--- src/rtl/core_interface_regs_if.sv ---
// ----------------------------------------------------------------------------
// core_interface_regs_if
//
// Host instruction bus for the core_interface_regs register bridge.
//
// Signals:
//   instruction_i  8-bit opcode, presented every cycle
//   address_i      24-bit target address
//   value_i        32-bit write data
//   result_o       32-bit registered read result returned by the bridge
//
// Modports:
//   master  host side: drives instruction/address/value, receives result
//   slave   bridge side: receives instruction/address/value, drives result
// ----------------------------------------------------------------------------
interface core_interface_regs_if;
    logic [7:0]  instruction_i;
    logic [23:0] address_i;
    logic [31:0] value_i;
    logic [31:0] result_o;

    modport master (
        output instruction_i,
        output address_i,
        output value_i,
        input  result_o
    );

    modport slave (
        input  instruction_i,
        input  address_i,
        input  value_i,
        output result_o
    );
endinterface

--- src/rtl/core_interface_regs.sv ---
// ----------------------------------------------------------------------------
// core_interface_regs
//
// Memory-mapped register bridge between a host instruction bus and one user
// core. Each cycle one 8-bit instruction is decoded against a 24-bit address
// window [START_ADDRESS, END_ADDRESS]. Inside the window, local index
// idx = address - START_ADDRESS selects:
//   0 .. TOTAL_INPUTS-1                           host-writable input regs
//   TOTAL_INPUTS .. TOTAL_INPUTS+TOTAL_OUTPUTS-1  read-only output regs
//   anything else                                 unmapped (reads 0)
//
// Opcodes: 0x00 NOP, 0x01 WRITE, 0x02 READ, 0x03 STREAM, 0x04 CLEAR,
//          0x05..0xFF behave as NOP.
//
// Optional feature macro: CORE_INTERFACE_STREAM_EN
//   defined     -> stream pointer, STREAM opcode and stream_o mirror exist
//   not defined -> stream_o is constant 0 and 0x03 decodes as NOP
//
// Ports:
//   clk_i           single clock, rising edge
//   rst_ni          synchronous active-low reset
//   host            host instruction bus (slave modport)
//   stream_o        registered mirror of the register at the stream pointer
//   core_inputs_o   flattened input regs, reg k at [32k+31:32k]
//   core_outputs_i  flattened core results, same packing
// ----------------------------------------------------------------------------
module core_interface_regs #(
    parameter int unsigned TOTAL_INPUTS  = 4,
    parameter int unsigned TOTAL_OUTPUTS = 1,
    parameter logic [23:0] START_ADDRESS = 24'd0,
    parameter logic [23:0] END_ADDRESS   = 24'd4
) (
    input  logic                        clk_i,
    input  logic                        rst_ni,
    core_interface_regs_if.slave        host,
    output logic [31:0]                 stream_o,
    output logic [32*TOTAL_INPUTS-1:0]  core_inputs_o,
    input  logic [32*TOTAL_OUTPUTS-1:0] core_outputs_i
);

    localparam int unsigned IN_W  = 32 * TOTAL_INPUTS;
    localparam int unsigned OUT_W = 32 * TOTAL_OUTPUTS;
    localparam logic [23:0] SPAN  = END_ADDRESS - START_ADDRESS;

    typedef enum logic [7:0] {
        OP_NOP    = 8'h00,
        OP_WRITE  = 8'h01,
        OP_READ   = 8'h02,
        OP_STREAM = 8'h03,
        OP_CLEAR  = 8'h04
    } opcode_e;

    // The subtraction is done one bit wider so a borrow flags addresses
    // below START_ADDRESS; there is no wrap-around into the window.
    function automatic logic window_hit(input logic [23:0] addr);
        logic [24:0] diff;
        diff = {1'b0, addr} - {1'b0, START_ADDRESS};
        return !diff[24] && (diff[23:0] <= SPAN);
    endfunction

    // Shared read mapping for READ and the stream mirror.
    function automatic logic [31:0] read_map(
        input logic [23:0]      addr,
        input logic [IN_W-1:0]  ins,
        input logic [OUT_W-1:0] outs
    );
        logic [23:0] idx;
        logic [31:0] val;
        val = '0;
        idx = addr - START_ADDRESS;
        if (window_hit(addr)) begin
            for (int unsigned k = 0; k < TOTAL_INPUTS; k++) begin
                if (idx == 24'(k)) val = ins[32*k +: 32];
            end
            for (int unsigned k = 0; k < TOTAL_OUTPUTS; k++) begin
                if (idx == 24'(TOTAL_INPUTS + k)) val = outs[32*k +: 32];
            end
        end
        return val;
    endfunction

    logic [IN_W-1:0]  in_q,     in_d;
    logic [OUT_W-1:0] out_q,    out_d;
    logic [31:0]      result_q, result_d;
    logic             hit;
    logic [23:0]      idx;

    assign hit = window_hit(host.address_i);
    assign idx = host.address_i - START_ADDRESS;

    always_comb begin
        in_d     = in_q;
        result_d = result_q;
        // Output registers sample the core unconditionally every cycle.
        out_d    = core_outputs_i;

        case (host.instruction_i)
            OP_WRITE: begin
                // Only input registers are writable; output and unmapped
                // indices fall through untouched.
                if (hit) begin
                    for (int unsigned k = 0; k < TOTAL_INPUTS; k++) begin
                        if (idx == 24'(k)) in_d[32*k +: 32] = host.value_i;
                    end
                end
            end
            OP_READ:  result_d = read_map(host.address_i, in_q, out_q);
            OP_CLEAR: in_d     = '0;
            default:  ;
        endcase
    end

    always_ff @(posedge clk_i) begin
        if (!rst_ni) begin
            in_q     <= '0;
            out_q    <= '0;
            result_q <= '0;
        end else begin
            in_q     <= in_d;
            out_q    <= out_d;
            result_q <= result_d;
        end
    end

    assign host.result_o = result_q;
    assign core_inputs_o = in_q;

`ifdef CORE_INTERFACE_STREAM_EN
    logic [23:0] ptr_q,    ptr_d;
    logic [31:0] stream_q, stream_d;

    always_comb begin
        ptr_d = ptr_q;
        if (host.instruction_i == OP_STREAM && hit) ptr_d = host.address_i;
        // Reads the registered state, so a new pointer or freshly written
        // register shows up one edge later than the instruction.
        stream_d = read_map(ptr_q, in_q, out_q);
    end

    always_ff @(posedge clk_i) begin
        if (!rst_ni) begin
            ptr_q    <= START_ADDRESS;
            stream_q <= '0;
        end else begin
            ptr_q    <= ptr_d;
            stream_q <= stream_d;
        end
    end

    assign stream_o = stream_q;
`else
    assign stream_o = '0;
`endif

endmodule

--- src/flat_wrapper.sv ---
// flat-port wrapper written by rule: the top's interface ports become plain ports
module core_interface_regs_flat 
#(
    parameter int unsigned TOTAL_INPUTS  = 4,
    parameter int unsigned TOTAL_OUTPUTS = 1,
    parameter logic [23:0] START_ADDRESS = 24'd0,
    parameter logic [23:0] END_ADDRESS   = 24'd4
)
  (clk_i, rst_ni, stream_o, core_inputs_o, core_outputs_i, host_instruction_i, host_address_i, host_value_i, host_result_o);
  core_interface_regs_if host_i ();
  input  logic clk_i;
  input  logic rst_ni;
  output logic [31:0] stream_o;
  output logic [32*TOTAL_INPUTS-1:0] core_inputs_o;
  input  logic [32*TOTAL_OUTPUTS-1:0] core_outputs_i;
  input wire logic [$bits(host_i.instruction_i)-1:0] host_instruction_i;
  input wire logic [$bits(host_i.address_i)-1:0] host_address_i;
  input wire logic [$bits(host_i.value_i)-1:0] host_value_i;
  output wire logic [$bits(host_i.result_o)-1:0] host_result_o;
  assign host_i.instruction_i = host_instruction_i;
  assign host_i.address_i = host_address_i;
  assign host_i.value_i = host_value_i;
  assign host_result_o = host_i.result_o;
  core_interface_regs #(.TOTAL_INPUTS(TOTAL_INPUTS), .TOTAL_OUTPUTS(TOTAL_OUTPUTS), .START_ADDRESS(START_ADDRESS), .END_ADDRESS(END_ADDRESS)) u_core (.clk_i(clk_i), .rst_ni(rst_ni), .host(host_i), .stream_o(stream_o), .core_inputs_o(core_inputs_o), .core_outputs_i(core_outputs_i));
endmodule
--- config.mk ---
export PLATFORM = ihp-sg13g2
export DESIGN_NAME = core_interface_regs_flat
export DESIGN_NICKNAME = d
export VERILOG_FILES = /design/src/rtl/core_interface_regs_if.sv /design/src/rtl/core_interface_regs.sv /design/src/flat_wrapper.sv
export SDC_FILE = /design/constraint.sdc
export NUM_CORES = 1
export LEC_CHECK = 0
export ABC_AREA = 0
export ABC_CLOCK_PERIOD_IN_PS = 1900
export BUFFER_PORTS_ARGS = -buffer_cell sg13g2_buf_2
export CAP_MARGIN = 20
export CORE_ASPECT_RATIO = 0.5
export CORE_MARGIN = 20
export CORE_UTILIZATION = 52
export CTS_CLUSTER_DIAMETER = 120
export DETAILED_ROUTE_END_ITERATION = 8
export HOLD_SLACK_MARGIN = 0.12
export PLACE_DENSITY_LB_ADDON = 0.25
export SYNTH_ARGS = -nofsm -noshare
export SYNTH_HDL_FRONTEND = slang
export SYNTH_SLANG_ARGS = --single-unit
--- constraint.sdc ---
create_clock -name clk_i -period 1.9 [get_ports clk_i]
set_clock_uncertainty 0.15 [all_clocks]
set_input_delay 0.19 -clock clk_i [delete_from_list [all_inputs] [get_ports clk_i]]
set_output_delay 0.19 -clock clk_i [all_outputs]
set_load 0.02 [all_outputs]
==> run_results.csv, run 1 <==
group,metric,value,unit
cts,cts_buffer_depth,3,
worst_setup_path,arrival,1710,ps
timing,worstMarginPinSlew,327,ps
yosys,yosys.area_share.simple,0.174,
placement,place_congestion,0.505,
run,maxCapViolations,0,
final_layout,nets,1696,
timing,fin_crit,1620,ps
yosys,syn-instance-count,971,
routing,drt_iter0_markers,539,
run_status,violations,"max-fanout violations",
timing,drv_fanout,1,
worst_setup_path,cp_data_required_time,1990,ps
final_layout,final_cells,1596,
power_and_ir_drop,p_leak,0.697,uW
timing,setup_viol,0,
global_route,grt_pass1_vias,9167,
cts,post-cts-setup-buffers,0,
cts,clk_latency,380,ps
yosys,synth_top_cell_by_area,"dfrbpq_1",
final_layout,final-seq-area,9410,um^2
worst_setup_path,startpoint_type,"primary input",
worst_setup_path,slowest_delay,370,ps
timing,timing.final.crit_share,0.855,
worst_setup_path,rrSetupSlack,1050,ps
worst_setup_path,endpoint_kind,"flop",
run_status,status,"complete, but fails checks",
timing,tns,0,ps
yosys,ys_ff_latch,192,
final_layout,fillers,1315,
worst_setup_path,path_cells,"dlygate4sd3_1, buf_2, or4_1, or4_1, buf_1, nand2_1, a21oi_2",
timing,rsz0062_at_grt,"no",
final_layout,diodes,0,
cts,numCtsBuffers,49,
worst_setup_path,crit_path_frequent_cell,"or4_1",
timing,slew_headroom,0.870,
cts,cts_root_buf,"buf_8",
timing,hold_viol,0,
final_layout,finalCoreUtilization,0.757,
floorplan,die_area,51400,um^2
global_route,track_usage,0.124,
floorplan,row_count,33,
final_layout,syn_to_final_growth,38.8,%
final_layout,design_area,24700,um^2
cts,cts_resized,0,
routing,wl_per_cell,31.0,um
yosys,synth_compound_area_frac,0.179,
floorplan,io_pins,290,
worst_hold_path,min_path_type,"primary input to flop",
timing,hold_ws,146,ps
global_route,grt_max_degree,17,
power_and_ir_drop,peakVddDrop,7990,uV
cts,cts_tree,"done",
yosys,seq_area_frac_synth,0.530,
routing,drt_wl_total,49500,um
placement,port_buffers,257,
worst_setup_path,crit_fanout,8,
cts,clk_pin_slew,30,ps
placement,dp.cells,1468,
yosys,synth_comb_area_leader,"compound AO/OA/AOI/OAI gates",
floorplan,die_x,301,um
power_and_ir_drop,power_density,396,nW/um^2
yosys,yosysWarningCount,1,
floorplan,nWellTaps,0,
routing,antenna_left,0,
timing,slew_viol_final,0,
final_layout,drive_above_1_share,0.382,
placement,hpwl,37800,um
global_route,grt_overflow_total,0,
timing,max_clock_freq,616,MHz
worst_setup_path,crit_type,"primary input to flop",
routing,first_pass_iters,4,
yosys,synth_xor_area_frac,0,
yosys,synthTopCellsByArea,"dfrbpq_1, a21oi_2, nand2_2",
yosys,syn-cell-area,17800,um^2
final_layout,multi_input_area,7200,um^2
routing,vias,9028,
worst_setup_path,slowest_stage,"or4_1",
floorplan,die_h,171,um
placement,place_area,21900,um^2
global_route,antenna_found_initial,0,
floorplan,core_area,32600,um^2
floorplan,start_util,0.545,
yosys,syn_avg_cell_area,18.3,um^2
cts,htreeDepth,5,
yosys,synth_top_area_frac,0.530,
routing,via_per_inst,5.66,
yosys,synth_mux_area_frac,0.0521,
cts,cts.sinks,192,
routing,drc,0,
global_route,grt_pass1_wl,72400,um
yosys,synth_cell_types,28,
power breakdown:
group          switching, uW  internal, uW  total, uW
logic                    254           212        466
clock network           1280          2500       3780
registers               7.60          5510       5510
total                   1540          8220       9760
Yosys cell counts:
cell type	instances
dfrbpq_1	192
nor4_1	3
nand2b_1	1
tielo	1
or4_1	6
buf_8	13
nand2_1	138
a22oi_1	45
nand2_2	120
buf_2	18
a21oi_1	72
tiehi	1
nand3b_1	1
and2_1	39
nor3_1	2
inv_1	16
o21ai_1	32
buf_1	77
a21oi_2	120
nand4_1	4
nor2_1	4
mux2_1	51
nor3_2	1
nor2_2	1
nor2b_1	4
nor4_2	6
buf_4	2
nand3_1	1
critical path: cells and delay by family:
kind	cells	cell delay (ps)
AOI/OAI and AO/OA	1	70
buffers and inverters	3	660
and+or+nand+nor	3	800
state kept, by name, summed over array words and instances (netlist names):
register	cells
u_core.core_inputs_o	128
u_core.host.result_o	32
u_core.out_q	32
cells in the final DEF, fill, tap and decap left out, types with 41 or more instances in the layout:
cell	Yosys	layout
a21oi_1	72	72
a21oi_2	120	120
a22oi_1	45	45
buf_1	77	73
buf_2	18	290
buf_8	13	41
dfrbpq_1	192	192
dlygate4sd3_1	0	79
mux2_1	51	51
nand2_1	138	138
nand2_2	120	120
tiehi	1	192
cell families after synthesis:
kind of cell,Yosys count
simple gates,331
compound gates,269
flops,192
buf+inv,126
mux,51
other cells,2
routing by layer:
metal | wire length [um] | track usage | part of all wire | up-vias
Metal1 | - | - | - | 4454
Metal2 | 28100 | 0.337 | 0.57 | 4233
Metal3 | 19000 | 0.173 | 0.38 | 339
Metal4 | 2400 | 0.00510 | 0.048 | 2
Metal5 | 32 | 0 | 0.00065 | -
timing repair:
| action | in CTS | in global routing |
|---|---|---|
| endpoints found under the hold margin | 175 | 0 |
| hold buffers | 79 | 0 |
| setup endpoints to repair | 0 | 0 |
area by class of cell:
type / count / area share
timing repair buffer: 464 / 0.196
inverter: 16 / 0.00353
sequential: 192 / 0.381
clock buffer: 49 / 0.0610
multi-input combinational: 651 / 0.292
tie: 224 / 0.0659
final timing paths:
kind	end	startpoint	cells after the start
hold / removal	u_core.host.result_o[3]	host_address_i[0]	4
setup reg to reg	u_core.host.result_o[30]	u_core.core_inputs_o[126]	3
hold reg to reg	u_core.core_inputs_o[109]	u_core.core_inputs_o[109]	2
setup / recovery	u_core.core_inputs_o[11]	host_instruction_i[2]	7
per-stage QoR:
stage / setup WS [ps] / power, uW
final: 276 / 9760
after global routing: 259 / 9970
after CTS: 313 / 9740
after detailed placement: 100 / 5910
after global placement: 125 / 5900
after floorplan: 374 / 5750
Power figures use the tool's default switching activity.
==> run 2, diff against run 1 <==
- CORE_MARGIN: 20 -> 30
==> run 2 against run 1 <==
Against the previous run: the flow still finishes with violations (max-fanout violations); register-to-register slack barely moved; worst hold slack improved by 13 ps; power barely moved.
==> run_results.csv, run 2 (synthesis gave the netlist of run 1 again) <==
group,metric,value,unit
cts,cts_root_buf,"buf_8",
final_layout,final-seq-area,9410,um^2
floorplan,die_area,61300,um^2
routing,drc,0,
floorplan,die_h,191,um
worst_setup_path,cp_top_family,"buffers and inverters",
run_status,status,"complete, but fails checks",
floorplan,die_x,321,um
timing,rsz0062_at_grt,"no",
timing,drv_fanout,1,
cts,clk_latency,380,ps
worst_setup_path,worstRegToRegCells,3,
floorplan,io_pins,290,
cts,clk_pin_slew,30,ps
timing,hold_viol,0,
floorplan,start_util,0.529,
routing,via_per_inst,5.54,
run,maxCapViolations,0,
timing,setup_viol,0,
routing,vias,8813,
final_layout,final_common_cell,"buf_2",
final_layout,diodes,0,
floorplan,core_area,33600,um^2
worst_setup_path,endpoint_kind,"flop",
placement,place_area,21800,um^2
placement,port_buffers,257,
final_layout,fillers,1455,
worst_setup_path,r2r-end,"u_core.host.result_o[17]",
timing,worstMarginPinSlew,334,ps
placement,hpwl,40000,um
cts,cts_tree,"done",
power_and_ir_drop,p_leak,0.749,uW
power_and_ir_drop,p_sw_frac,0.159,
worst_setup_path,slowest_stage,"dlygate4sd3_1",
worst_setup_path,startpoint_type,"primary input",
worst_setup_path,path_cells,"dlygate4sd3_1, buf_2, nor4_2, nand4_1, buf_1, nor2_2, buf_4, a22oi_1, a21oi_1",
global_route,antenna_found_initial,0,
placement,dp_slack,85.6,ps
final_layout,drive_above_1_share,0.381,
worst_setup_path,crit_fanout,8,
power_and_ir_drop,power_frac_seq,0.565,
final_layout,multi_input_area,7200,um^2
global_route,grt_pass1_wl,74100,um
worst_hold_path,min_path_type,"flop to flop",
cts,post-cts-setup-buffers,0,
run_status,violations,"max-fanout violations",
final_layout,layout_common_cells,"buf_2, dfrbpq_1, tiehi",
final_layout,largest_reg_flops,128,
routing,drt_wl_total,51200,um
timing,slew_headroom,0.867,
worst_setup_path,path_buf_inv,4,
power_and_ir_drop,clockPowerShare,0.388,
cts,cts_buffer_depth,3,
global_route,grt_overflow_total,0,
worst_setup_path,slowest_delay,360,ps
timing,max_clock_freq,554,MHz
worst_hold_path,hold_start,"u_core.core_inputs_o[110]",
power_and_ir_drop,p_comb_frac,0.047,
timing,tns,0,ps
final_layout,design_area,24600,um^2
cts,numCtsBuffers,49,
worst_hold_path,worstHoldEndpoint,"u_core.core_inputs_o[110]",
global_route,track_usage,0.107,
floorplan,nWellTaps,0,
worst_hold_path,holdPathStages,2,
worst_setup_path,critPathLaunch,"host_address_i[18]",
floorplan,row_count,34,
timing,hold_ws,159,ps
final_layout,finalCoreUtilization,0.733,
power_and_ir_drop,peakVddDrop,9710,uV
cts,cts.sinks,192,
cts,htreeDepth,5,
routing,antenna_left,0,
timing,timing.final.crit_share,0.949,
routing,first_pass_iters,5,
final_layout,nets,1692,
worst_setup_path,crit_type,"primary input to flop",
routing,wl_per_cell,32.2,um
power_and_ir_drop,p_int,8210,uW
routing,drt_iter0_markers,595,
worst_setup_path,r2r_start,"u_core.core_inputs_o[113]",
final_layout,syn_to_final_growth,38.6,%
worst_setup_path,cp_data_required_time,1980,ps
power_and_ir_drop,p_sw,1550,uW
global_route,grt_pass1_vias,9009,
placement,place_congestion,0.561,
timing,fin_ws,96.5,ps
timing,fin_crit,1800,ps
timing,slew_viol_final,0,
global_route,grt_max_degree,17,
worst_setup_path,arrival,1880,ps
power_and_ir_drop,power_density,397,nW/um^2
worst_setup_path,rrSetupSlack,1060,ps
==> run 2: worst max path at each step <==
stage	depth (start not counted)	to
after floorplan	7	u_core.core_inputs_o[71]
after global placement	9	u_core.core_inputs_o[96]
after detailed placement	9	u_core.core_inputs_o[96]
after CTS	9	u_core.host.result_o[17]
after global routing	9	u_core.host.result_o[17]
final	9	u_core.host.result_o[17]
==> run 2: power groups by stage <==
stage / logic, uW / clock network (uW) / registers, uW
6_report: 460 / 3790 / 5510
5_1_grt: 494 / 3950 / 5510
4_1_cts: 438 / 3800 / 5510
3_5_place_dp: 334 / 0 / 5560
3_3_place_gp: 329 / 0 / 5560
2_1_floorplan: 191 / 0 / 5560
==> run 2: layer usage <==
| metal | part of all wire | routed length, um | track usage |
|---|---|---|---|
| Metal2 | 0.57 | 29400 | 0.287 |
| Metal3 | 0.39 | 20000 | 0.152 |
| Metal4 | 0.035 | 1790 | 0.00335 |
| Metal5 | 0.0011 | 55 | 0.000335 |
==> run 2: what timing repair did <==
action,in CTS,in global routing
endpoints found under the hold margin,176,0
resized for setup,0,0
hold buffers,82,0
==> run 2: worst register-to-register path: stages (launching register included) <==
cell	delay, ps
dfrbpq_1	200
mux2_1	130
a22oi_1	110
a21oi_1	120
==> run 2: stage by stage <==
stage | total power [uW] | std cells
2_1_floorplan | 5750 | 1193
4_1_cts | 9750 | 1592
3_3_place_gp | 5890 | 1461
3_5_place_dp | 5900 | 1461
6_report | 9770 | 1592
5_1_grt | 9960 | 1592
==> run 2: cell type report <==
cell class,instances,area share
tie cells,224,0.0660
flip-flops and latches,192,0.382
repair buffers,460,0.195
clock buffers,49,0.0611
inverters,16,0.00354
multi-input cells,651,0.292
==> run 3, diff against run 2 <==
- HOLD_SLACK_MARGIN: 0.12 -> 0.06
- PLACE_DENSITY: unset -> 0.83
- PLACE_DENSITY_LB_ADDON: 0.25 -> unset
==> run 3 against run 2 <==
Against the previous run: the flow still finishes with violations (max-fanout violations); largest cell class unchanged; critical path depth fell by 2; sequential share of layout area rose by 0.37 points; sequential power barely moved; count of clock-buffer cells in the layout did not move; power fell by 0.22%; global-route usage rose by 0.31 points; sequential cell count did not move; highest routed layer unchanged; setup slack improved by 340 ps; via count rose by 3.2%.
==> run_results.csv, run 3 (synthesis gave the netlist of run 1 again) <==
group,metric,value,unit
floorplan,die_h,191,um
routing,routedLengthmetal2,29200,um
timing,hold_ws,128,ps
floorplan,nWellTaps,0,
worst_setup_path,crit_type,"primary input to flop",
worst_setup_path,path_cells,"buf_2, or4_1, or4_1, or4_1, buf_1, nand2_1, a21oi_2",
power_and_ir_drop,peakVddDrop,10000,uV
timing,fin_crit,1470,ps
timing,worstMarginPinSlew,492,ps
routing,wl_metal4,3060,um
floorplan,start_util,0.529,
worst_hold_path,hold_start,"host_address_i[0]",
global_route,antenna_found_initial,0,
run_status,status,"complete, but fails checks",
final_layout,largest_reg_flops,128,
timing,max_clock_freq,682,MHz
run_status,violations,"max-fanout violations",
cts,cts_tree,"done",
floorplan,die_area,61300,um^2
cts,cts_buffer_depth,3,
cts,clk_latency,370,ps
floorplan,row_count,34,
routing,vias,9092,
routing,drt_iter0_markers,719,
floorplan,io_pins,290,
power_and_ir_drop,p_total,9740,uW
placement,hpwl,41100,um
cts,clk_pin_slew,30,ps
worst_setup_path,slowest_delay,360,ps
cts,cts_resized,0,
routing,wl_metal3,20500,um
global_route,grt_pass1_vias,9204,
global_route,grt_max_degree,17,
cts,htreeDepth,5,
worst_setup_path,worstRegToRegCells,3,
worst_setup_path,path_buf_inv,2,
routing,antenna_left,0,
routing,first_pass_iters,5,
timing,rsz0062_at_grt,"no",
power_and_ir_drop,power_density,400,nW/um^2
timing,timing.final.crit_share,0.772,
worst_setup_path,startpoint_type,"primary input",
final_layout,design_area,24400,um^2
routing,drc,0,
final_layout,diodes,0,
routing,wl_per_cell,33.5,um
global_route,grt_overflow_total,0,
cts,cts.sinks,192,
worst_hold_path,min_path_type,"primary input to flop",
worst_setup_path,arrival,1560,ps
worst_setup_path,cp_top_family,"simple AND/OR/NAND/NOR gates",
cts,cts_root_buf,"buf_8",
routing,via_per_inst,5.75,
worst_setup_path,r2r-end,"u_core.host.result_o[3]",
worst_setup_path,endpoint_kind,"flop",
worst_setup_path,slowest_stage,"or4_1",
routing,drt_wl_total,52900,um
final_layout,syn_to_final_growth,37.2,%
power_and_ir_drop,p_leak,0.761,uW
floorplan,die_x,321,um
placement,port_buffers,257,
timing,tns,0,ps
worst_setup_path,rrSetupSlack,1040,ps
cts,numCtsBuffers,49,
final_layout,final_common_cell,"buf_2",
floorplan,core_area,33600,um^2
timing,setup_viol,0,
worst_setup_path,crit_path_frequent_cell,"or4_1",
worst_setup_path,crit_fanout,8,
timing,slew_headroom,0.804,
final_layout,nets,1682,
global_route,grt_pass1_wl,75800,um
placement,place_congestion,0.573,
worst_setup_path,cp_data_required_time,2000,ps
timing,hold_viol,0,
worst_setup_path,r2r_start,"u_core.core_inputs_o[99]",
timing,drv_fanout,1,
global_route,track_usage,0.110,
final_layout,layout_common_cells,"buf_2, dfrbpq_1, tiehi",
final_layout,drive_above_1_share,0.384,
timing,slew_viol_final,0,
run,maxCapViolations,0,
worst_hold_path,worstHoldEndpoint,"u_core.core_inputs_o[0]",
placement,place_area,21800,um^2
worst_hold_path,holdPathStages,5,
run 3: changes by cell type in the layout (fill, tap and decap cells not counted):
cell	previous run	this run
buf_4	9	6
buf_8	40	39
buf_1	69	73
dlygate4sd3_1	82	67
buf_2	293	298
run 3: timing repair:
| action | CTS | global route |
|---|---|---|
| setup buffers | 0 | 0 |
| hold endpoints to repair | 160 | 0 |
| hold buffers | 67 | 0 |
run 3: worst max path at each step:
stage / from / end / cells after the start
final: host_instruction_i[5] / u_core.core_inputs_o[11] / 7
after global routing: host_address_i[9] / u_core.core_inputs_o[91] / 9
after CTS: host_instruction_i[3] / u_core.core_inputs_o[11] / 7
after detailed placement: host_instruction_i[3] / u_core.core_inputs_o[55] / 8
after global placement: host_instruction_i[3] / u_core.core_inputs_o[5] / 7
after floorplan: host_instruction_i[3] / u_core.core_inputs_o[71] / 7
run 3: worst register-to-register path: stages, from the launching register on:
cell and delay, ps:
dfrbpq_1 180, mux2_1 120, a22oi_1 150, a21oi_1 130
run 3: per-stage QoR:
| step | instances | util | worst slack [ps] |
|---|---|---|---|
| 2_1_floorplan | 1193 | - | 374 |
| 3_3_place_gp | 1466 | 0.649 | 155 |
| 3_5_place_dp | 1466 | 0.649 | 92.7 |
| 4_1_cts | 1582 | 0.726 | 466 |
| 5_1_grt | 1582 | 0.726 | 349 |
| 6_report | 1582 | 0.726 | 434 |
run 3: cell type report:
| type | instances | area, um^2 |
|---|---|---|
| sequential | 192 | 9410 |
| multi-input combinational | 651 | 7200 |
| tie | 224 | 1630 |
| clock buffer | 49 | 1500 |
| timing repair buffer | 450 | 4560 |
| fill | 1459 | 9180 |
| inverter | 16 | 87.1 |
run 3: where the power goes:
group / switching (uW) / internal (uW) / total (uW)
Sequential: 7.92 / 5510 / 5510
Clock: 1280 / 2500 / 3780
Combinational: 256 / 195 / 451
run 3: layer usage:
metal   GRT usage  up-vias  part of all wire
Metal4    0.00384       14             0.058
Metal3      0.157      409              0.39
Metal5          0        -            0.0025
Metal2      0.295     4255              0.55
Metal1          -     4414                 -
